File: src/rtl/pipe_adder_pkg.sv
// Shared constants and types for the pipelined ripple-carry adder.
// Optional subtract support is enabled by defining PIPE_ADDER_SUB_EN.
package pipe_adder_pkg;

    localparam int DEFAULT_WIDTH  = 32;
    localparam int DEFAULT_STAGES = 4;

    // Guarded so an illegal STAGES value still elaborates far enough to report it.
    function automatic int chunkWidth(input int width, input int stages);
        return (stages > 0) ? (width / stages) : width;
    endfunction

    typedef struct packed {
        logic valid;
        logic carry;
        logic sub;
    } stage_ctrl_t;

endpackage

File: src/rtl/pipe_adder_stage.sv
// One CHUNK-bit slice of the pipelined adder plus its payload register.
// The subtract flag arrives per operation, so each slice inverts its own chunk of B.
module pipe_adder_stage
    import pipe_adder_pkg::*;
#(
    parameter int WIDTH = DEFAULT_WIDTH,
    parameter int CHUNK = chunkWidth(DEFAULT_WIDTH, DEFAULT_STAGES),
    parameter int INDEX = 0,
    parameter bit LAST  = 1'b0
) (
    input  logic             clk,
    input  logic             rst,
    input  logic             en_i,
    input  logic             valid_i,
    input  logic             carry_i,
    input  logic             sub_i,
    input  logic [WIDTH-1:0] a_i,
    input  logic [WIDTH-1:0] b_i,
    input  logic [WIDTH-1:0] sum_i,
    output logic             valid_o,
    output logic             carry_o,
    output logic             sub_o,
    output logic [WIDTH-1:0] a_o,
    output logic [WIDTH-1:0] b_o,
    output logic [WIDTH-1:0] sum_o,
    output logic             ovf_o
);

    localparam int LO = INDEX * CHUNK;

    logic [CHUNK-1:0] bEff;
    logic [CHUNK:0]   chunkSum;
    logic [WIDTH-1:0] sum_d;
    logic             ovf_d;

    stage_ctrl_t      ctrl_q;
    logic [WIDTH-1:0] a_q;
    logic [WIDTH-1:0] b_q;
    logic [WIDTH-1:0] sum_q;
    logic             ovf_q;

    always_comb begin
        bEff     = b_i[LO +: CHUNK] ^ {CHUNK{sub_i}};
        chunkSum = {1'b0, a_i[LO +: CHUNK]} + {1'b0, bEff} + {{CHUNK{1'b0}}, carry_i};
        sum_d    = sum_i;
        sum_d[LO +: CHUNK] = chunkSum[CHUNK-1:0];
    end

    // Only the slice holding the MSB can judge signed overflow.
    if (LAST) begin : g_ovf
        assign ovf_d = (a_i[WIDTH-1] == bEff[CHUNK-1]) &&
                       (chunkSum[CHUNK-1] != a_i[WIDTH-1]);
    end else begin : g_no_ovf
        assign ovf_d = 1'b0;
    end

    always_ff @(posedge clk or posedge rst) begin
        if (rst) begin
            ctrl_q <= '0;
            a_q    <= '0;
            b_q    <= '0;
            sum_q  <= '0;
            ovf_q  <= 1'b0;
        end else if (en_i) begin
            ctrl_q.valid <= valid_i;
            if (valid_i) begin
                ctrl_q.carry <= chunkSum[CHUNK];
                ctrl_q.sub   <= sub_i;
                a_q          <= a_i;
                b_q          <= b_i;
                sum_q        <= sum_d;
                ovf_q        <= ovf_d;
            end
        end
    end

    assign valid_o = ctrl_q.valid;
    assign carry_o = ctrl_q.carry;
    assign sub_o   = ctrl_q.sub;
    assign a_o     = a_q;
    assign b_o     = b_q;
    assign sum_o   = sum_q;
    assign ovf_o   = ovf_q;

endmodule

File: src/rtl/pipe_adder.sv
// Pipelined ripple-carry adder with valid/ready on both sides and full backpressure.
// Define PIPE_ADDER_SUB_EN to add the per-operation subtract port.
module pipe_adder
    import pipe_adder_pkg::*;
#(
    parameter int WIDTH  = DEFAULT_WIDTH,
    parameter int STAGES = DEFAULT_STAGES
) (
    input  logic             clk,
    input  logic             rst,
    input  logic             in_valid,
    output logic             in_ready,
    input  logic [WIDTH-1:0] a,
    input  logic [WIDTH-1:0] b,
    input  logic             cin,
`ifdef PIPE_ADDER_SUB_EN
    input  logic             sub,
`endif
    output logic             out_valid,
    input  logic             out_ready,
    output logic [WIDTH-1:0] sum,
    output logic             cout,
    output logic             ovf
);

    localparam int CHUNK = chunkWidth(WIDTH, STAGES);

    if (STAGES < 1) begin : g_bad_stages
        $error("pipe_adder: STAGES must be at least 1");
    end else if ((WIDTH % STAGES) != 0) begin : g_bad_split
        $error("pipe_adder: WIDTH must be a multiple of STAGES");
    end

    logic             adv;
    logic             subIn;
    logic             stValid [STAGES+1];
    logic             stCarry [STAGES+1];
    logic             stSub   [STAGES+1];
    logic [WIDTH-1:0] stA     [STAGES+1];
    logic [WIDTH-1:0] stB     [STAGES+1];
    logic [WIDTH-1:0] stSum   [STAGES+1];
    logic             stOvf   [STAGES];

`ifdef PIPE_ADDER_SUB_EN
    assign subIn = sub;
`else
    assign subIn = 1'b0;
`endif

    // One global enable: a stalled output freezes every slice, bubbles included.
    assign adv      = ~out_valid | out_ready;
    assign in_ready = adv;

    assign stValid[0] = in_valid;
    assign stCarry[0] = subIn | cin;
    assign stSub[0]   = subIn;
    assign stA[0]     = a;
    assign stB[0]     = b;
    assign stSum[0]   = '0;

    for (genvar k = 0; k < STAGES; k++) begin : g_stage
        pipe_adder_stage #(
            .WIDTH (WIDTH),
            .CHUNK (CHUNK),
            .INDEX (k),
            .LAST  (k == STAGES - 1)
        ) u_stage (
            .clk     (clk),
            .rst     (rst),
            .en_i    (adv),
            .valid_i (stValid[k]),
            .carry_i (stCarry[k]),
            .sub_i   (stSub[k]),
            .a_i     (stA[k]),
            .b_i     (stB[k]),
            .sum_i   (stSum[k]),
            .valid_o (stValid[k+1]),
            .carry_o (stCarry[k+1]),
            .sub_o   (stSub[k+1]),
            .a_o     (stA[k+1]),
            .b_o     (stB[k+1]),
            .sum_o   (stSum[k+1]),
            .ovf_o   (stOvf[k])
        );
    end

    assign out_valid = stValid[STAGES];
    assign sum       = stSum[STAGES];
    assign cout      = stCarry[STAGES];
    assign ovf       = stOvf[STAGES-1];

endmodule

File: config.mk
export PLATFORM = ihp-sg13g2
export DESIGN_NAME = pipe_adder
export DESIGN_NICKNAME = d
export VERILOG_FILES = /design/src/rtl/pipe_adder_pkg.sv /design/src/rtl/pipe_adder_stage.sv /design/src/rtl/pipe_adder.sv
export SDC_FILE = /design/constraint.sdc
export NUM_CORES = 1
export LEC_CHECK = 0
export ABC_AREA = 1
export BUFFER_PORTS_ARGS = -buffer_cell sg13g2_buf_1
export CAP_MARGIN = 30
export CORE_MARGIN = 24
export CORE_UTILIZATION = 62
export CTS_CLUSTER_SIZE = 8
export DETAILED_ROUTE_END_ITERATION = 10
export PLACE_DENSITY = 0.95
export SYNTH_ARGS = -nofsm -noshare
export SYNTH_HDL_FRONTEND = slang
export SYNTH_SLANG_ARGS = --single-unit
File: constraint.sdc
create_clock -name clk -period 11.9 [get_ports clk]
set_clock_uncertainty 0.2 [all_clocks]
set_input_delay 1.785 -clock clk [delete_from_list [all_inputs] [get_ports clk]]
set_output_delay 1.785 -clock clk [all_outputs]
set_load 0.01 [all_outputs]
-- Word-level counts from Yosys, hierarchy flattened
Index checks and enable logic that the tools add are counted.
- register bits after elaboration: 281
- output and inout port bits: 36
- $add $sub $neg: 8
- equal/unequal tests: 2
- bitwise logic cells: 2
- reduce and logical (&&, ||, !) cells: 5
- operators with widths (kind ; count):
    8-bit by 8-bit adder with 9-bit output ; 4
    9-bit by 1-bit adder with 9-bit output ; 4
    2-bit AND reduction ; 4
    1-bit == test ; 1
    1-bit logical AND ; 1
    1-bit != test ; 1
    1-bit NOT ; 1
    1-bit OR ; 1

-- Longest topological paths before layout
Gate-level depths: netlist of the first run.
- depth in word-level cells: 4
- gate-level depth with buffers: 17
- mapped depth without buffers: 17

-- Cells and area by module
Synthesis of the first run repeated with hierarchy kept, for this count alone.
- cell total of the unflattened synthesis: 1151
- area, all modules: 29721.7 um^2
- by module, submodules not included (module ; times used ; cells an instance ; area an instance (um^2) ; sequential area each (um^2)):
    pipe_adder_stage at g_stage[0].u_stage ... ; 3 ; 284 ; 7411.8 ; 4849.9
    pipe_adder_stage at g_stage[3].u_stage ; 1 ; 296 ; 7460.8 ; 4898.9
    pipe_adder ; 1 ; 3 ; 25.4 ; 0.0

-- Least setup slack after synthesis of the first run
OpenSTA, ideal clock, no wires.
- path kind: input to output
- start point: in out_ready
- end point: out in_ready
- data arrival time: 2.009 ns
- data required time: 9.915 ns
- path slack: 7.906 ns
- stages on the path: 2
- cell sequence: nor2b_1 > inv_1
- cells in the longest elaborated chain, start to end: 1
- RTL lines (what ; line ; RTL):
    start, declared ; pipe_adder.sv:20 ; input logic out_ready,
    1-bit OR ; pipe_adder.sv:51 ; assign adv = ~out_valid | out_ready;
    end, declared ; pipe_adder.sv:12 ; output logic in_ready,
Every way passes these cells.

-- Worst setup path after layout of the first run
Same ends and word-level chain as after synthesis.

==> qor.yml, run 1 <==
outcome: "complete, but fails checks"
violations: "fanout limit"
start_util_pct: 64.61
htreeDepth: 5
synth_compound_gate_area_share_pct: 6.511
num_vias: 6009
metal2_length_mm: 15.59
routed_wl_mm: 29.37
viasPerCell: 6.489
die_h_um: 201.6
ys_top_cells_by_area: "dfrbpq_1 (62%), mux2_1 (9.8%), a21oi_1 (5.4%)"
placed_cells: 870
place.gp.congestion: 0.5238
design.die.area_um2: 40650
leakagePower_nw: 497.5
crit_fanout: 6
finalSetupViolCount: 0
cts_hold_buf: 0
synth_top_cell_by_area: "dfrbpq_1"
ys_top_cells_by_count: "dfrbpq_1 (185), nor2_1 (91), a21oi_1 (87)"
core-area_um2: 22640
setup-tns-final_ns: 0
report.final.slew_viol_count: 0
p_int_mw: 1.844
first_global_vias: 6042
p_sw_mw: 0.6305
drt_iter0_drc: 480
endpoint_kind: "output port"
hold_viol_final: 0
clkTransAtPathRegs_ns: 0.03
die_w_um: 201.6
grt_max_degree: 17
syn_nets: 797
crit_required_ns: 9.92
synth_cells: 728
crit_path_top_delay_cell: "inv_1"
insertion_delay_ns: 0.37
p_comb_share_pct: 23.8
overflow: 0
cts_resized: 0
numCtsBuffers: 49
synth_cell_type_count: 19
path_delay_family: "buffers and inverters"
max_freq_mhz: 232.3
placementRows: 39
fin_crit_sh_pct: 36.18
worstSetupStartpointType: "input pin"
cp_data_arrival_time_ns: 2.32
multi_input_area_um2: 5013
crit_type: "in2out"
fin_cells: 926
cts.sinks: 185
hpwl_mm: 18.49
crit_chain: "buf_1, nor2b_1, inv_1, buf_1"
syn-cell-area_um2: 14630
synth_warnings: 1
synthSimpleGateAreaFrac_pct: 12.37
synth_seq_cells: 185
seq_area_um2: 9063
p_clk_share_pct: 24.2
critPathMaxStageDelay_ns: 0.19
num-fill-cells: 798
seq_area_frac_synth_pct: 61.95
cts_setup_buffers: 0
clockRootBuffer: "buf_8"
drv_fanout: 1
grt_first_pass_wirelength_mm: 44.86
sw_frac_of_total_pct: 25.48
drc_errors: 0
irDropWorstVdd_v: 0.001195
metal4_length_mm: 2.099
synth_most_common_cell: "dfrbpq_1"
slew_headroom_pct: 82.05
pwr-share-seq_pct: 52.0
worst_path_most_repeated_cell: "buf_1"
hold_path_class: "reg2reg"
avgSynthCellArea_um2: 20.10
power_mw: 2.475
cellPowerDensity_nw_per_um2: 144.3
synth_xor_area_share_pct: 5.457
diodes: 0
rsz0062_at_grt: "no"
cts.path.max_buffers: 3
dr.pass1.iters: 4
wl_per_cell_um: 31.72
io_buffers: 104
syn_to_final_growth_pct: 17.25
ioPinCount: 105
period_minus_slack_ns: 4.305
hold_ws_ns: 0.09208
fin_nets: 990
wl_metal3_mm: 11.61
yosysTopAreaCellShare_pct: 61.95
grt_antenna_before_repair: 0
n_tap_cell: 0
max_cap_viol_count: 0
synth_flop_cell: "dfrbpq_1"
worst_pin_slew_ns: 0.4500
drive_gt1_share_pct: 10.48
synth_comb_area_leader: "simple AND/OR/NAND/NOR gates"
synth.area.mux_share_pct: 9.934
antenna_left: 0
crit_buf_inv: 3
gr-usage-all-layers_pct: 9.581
cts_tree: "built"
through the flow:
stage                     utilization [%]  setup WS [ns]  instance area (µm²)
after floorplan                         -          6.567                14630
after global placement              68.94          7.656                15610
after detailed placement            68.94          7.631                15610
after CTS                           75.75          7.586                17150
after global routing                75.75          7.524                17150
final                               75.75          7.595                17150
sequential cells by signal, indices dropped and copies added (netlist names):
name and cells:
g_stage.u_stage.a_o 48, g_stage.u_stage.valid_o 4, g_stage.u_stage.carry_o 4, g_stage.u_stage.b_o 48, g_stage.u_stage.sum_o 80, g_stage.u_stage.ovf_o 1
worst reg2reg max path: stages (launching register included):
cell and delay, ns:
dfrbpq_1 0.18, nor2b_1 0.21, inv_1 0.19, nand2_1 0.17, buf_1 0.23, buf_1 0.21
buf_1 0.19, buf_1 0.19, nor2_1 0.08, a21oi_1 0.10
cell usage in the layout, fill, tap and decap left out:
cell and count:
inv_4 1, nand3_1 11, nand2_2 41, nor2_1 91, xnor2_1 28, buf_16 16, mux2_1 79, inv_2 1
a21oi_1 87, mux2_2 1, nand2_1 67, nor2_2 4, inv_1 55, dfrbpq_1 185, xor2_1 27, nor2b_1 8
buf_1 173, buf_8 33, o21ai_1 18
power by group through the flow:
| stage | clock network [mW] | registers [mW] | logic (mW) |
|---|---|---|---|
| 6_report | 0.598 | 1.29 | 0.589 |
| 5_1_grt | 0.627 | 1.31 | 0.645 |
| 4_1_cts | 0.598 | 1.29 | 0.588 |
| 3_5_place_dp | 0 | 1.29 | 0.543 |
| 3_3_place_gp | 0 | 1.27 | 0.513 |
| 2_1_floorplan | 0 | 1.28 | 0.412 |
final cells by class:
class                           count  area share (%)
Clock buffer                       49           8.769
Clock inverter                      7          0.2221
Inverter                           50           1.629
Multi-Input combinational cell    462           29.23
Sequential cell                   185           52.83
Timing Repair Buffer              173           7.320
cells by family after synthesis:
logic type,after synthesis
simple gates,222
flops,185
compound gates,105
buf+inv,81
mux,80
xor+xnor,55
routing by layer:
metal	track usage, %	share of wire, %	up-vias
Metal1	-	-	2918
Metal2	25.51	53	2820
Metal3	13.22	40	265
Metal4	1.073	7.1	6
Metal5	0	0.23	-
worst paths after layout:
kind / startpoint / endpoint / slack [ns] / depth (start not counted)
max: out_ready / in_ready / 7.59 / 4
min: g_stage[0].u_stage.b_o[20] / g_stage[0].u_stage.b_o[20] / 0.09 / 2
max in group asynchronous: rst / g_stage[3].u_stage.sum_o[24] / 8.93 / 6
max reg2reg: g_stage[3].u_stage.valid_o / g_stage[0].u_stage.b_o[28] / 9.81 / 9
min reg2reg: g_stage[0].u_stage.b_o[20] / g_stage[0].u_stage.b_o[20] / 0.09 / 2
min in group asynchronous: rst / g_stage[3].u_stage.sum_o[6] / 1.59 / 2
Power figures use the tool's default switching activity.
==> run 2: changes to the inputs <==
- CORE_UTILIZATION: 62 -> 52
- PLACE_DENSITY: 0.95 -> 0.85
- clock period: 11.9 -> 3.6 ns (I/O delays scaled with it)
==> qor.yml, run 2 (same netlist as run 1, synthesis figures left out) <==
outcome: "complete, but fails checks"
violations: "fanout limit"
p_comb_share_pct: 22.5
gr-usage-all-layers_pct: 6.993
die_w_um: 215.7
hold_ws_ns: 0.08913
final_cell_mix: "dfrbpq_1 (185), buf_1 (174), nor2_1 (91)"
r2r_start: "g_stage[3].u_stage.valid_o"
placed_area_um2: 15630
pwr-share-seq_pct: 53.1
worstSetupStartpointType: "input pin"
n_tap_cell: 0
p_sw_mw: 1.858
clkTransAtPathRegs_ns: 0.03
crit_fanout: 8
cts_hold_buf: 0
hpwl_mm: 18.08
rr_worst_depth: 9
insertion_delay_ns: 0.37
hold_path_class: "reg2reg"
cellPowerDensity_nw_per_um2: 463.2
cts_resized: 0
cp_data_arrival_time_ns: 1.89
worst_pin_slew_ns: 0.4329
crit_path_top_delay_cell: "nand2_1"
endpoint_kind: "register"
hold_viol_final: 0
wl_per_cell_um: 25.47
cts.sinks: 185
place.gp.congestion: 0.4961
grt_antenna_before_repair: 0
crit_chain: "buf_1, nor2b_1, inv_1, nand2_1, buf_1, buf_1, buf_1, buf_1, nor2_1, a21oi_1"
irDropWorstVdd_v: 0.006213
drc_errors: 0
setup-tns-final_ns: 0
cts.path.max_buffers: 3
max_freq_mhz: 542.2
rsz0062_at_grt: "no"
final_common_cell: "dfrbpq_1"
num_vias: 5401
diodes: 0
antenna_left: 0
start_util_pct: 53.73
grt_first_pass_wirelength_mm: 36.91
finalSetupViolCount: 0
report.final.slew_viol_count: 0
overflow: 0
reg2reg_to: "g_stage[0].u_stage.a_o[22]"
ioPinCount: 105
setup_ws_ns: 1.756
cts_tree: "built"
worst_path_most_repeated_cell: "buf_1"
grt_max_degree: 17
die_h_um: 215.7
design.die.area_um2: 46540
clockRootBuffer: "buf_8"
first_global_vias: 5544
slew_headroom_pct: 82.74
max_cap_viol_count: 0
drt_iter0_drc: 230
p_int_mw: 6.095
routed_wl_mm: 23.63
fin_nets: 992
critPathMaxStageDelay_ns: 0.18
sw_frac_of_total_pct: 23.37
period_minus_slack_ns: 1.844
ff2ff_setup_slack_ns: 1.76
crit_type: "in2reg"
dp_slack_ns: 1.433
placementRows: 43
drv_fanout: 1
drive_gt1_share_pct: 10.67
p_clk_share_pct: 24.4
leakagePower_nw: 761.0
fin_crit_sh_pct: 51.23
numCtsBuffers: 49
htreeDepth: 5
design_area_um2: 17170
crit_start: "out_ready"
syn_to_final_growth_pct: 17.38
core-area_um2: 27230
power_mw: 7.954
crit_required_ns: 3.65
largest_reg_flops: 80
cts_setup_buffers: 0
io_buffers: 104
endpoint: "g_stage[0].u_stage.a_o[22]"
viasPerCell: 5.820
dr.pass1.iters: 5
## run 2: final cells by class
| type | instances | area, µm² |
|---|---|---|
| sequential | 185 | 9063 |
| timing repair buffer | 175 | 1272 |
| multi-input combinational | 462 | 5013 |
| clock buffer | 49 | 1504 |
| inverter | 50 | 281.2 |
| fill | 1270 | 10060 |
| clock inverter | 7 | 38.10 |
## run 2: critical path: cells and delay by family
family / cells / cell delay, ns
buf+inv: 6 / 0.89
simple gates: 3 / 0.39
compound gates: 1 / 0.06
## run 2: through the flow
step | util (%) | std cells
after floorplan | - | 728
after global placement | 57.40 | 872
after detailed placement | 57.40 | 872
after CTS | 63.06 | 928
after global routing | 63.06 | 928
final | 63.06 | 928
## run 2: routing by layer
metal   track usage (%)  wire length (µm)  share of wire [%]
Metal3            10.42              9774                 41
Metal2            17.95             13240                 56
Metal5                0                17              0.072
Metal4           0.4802               599                2.5
## run 2: power by group through the flow
stage               Combinational (mW)  Clock (mW)  Sequential (mW)
floorplan                         1.36           0             4.19
global placement                  1.71           0             4.21
detailed placement                1.78           0             4.25
CTS                               1.81        1.96             4.23
global route                      2.00        2.05             4.30
finish                            1.79        1.94             4.22
## run 2: worst min path at each step
stage,start,endpoint,cells past startpoint
after global routing,g_stage[0].u_stage.a_o[22],g_stage[0].u_stage.a_o[22],2
after floorplan,g_stage[0].u_stage.a_o[24],g_stage[1].u_stage.a_o[24],2
after detailed placement,g_stage[0].u_stage.a_o[29],g_stage[0].u_stage.a_o[29],2
final,g_stage[0].u_stage.b_o[18],g_stage[1].u_stage.b_o[18],2
after global placement,g_stage[0].u_stage.b_o[25],g_stage[1].u_stage.b_o[25],2
after CTS,g_stage[1].u_stage.a_o[26],g_stage[2].u_stage.a_o[26],2
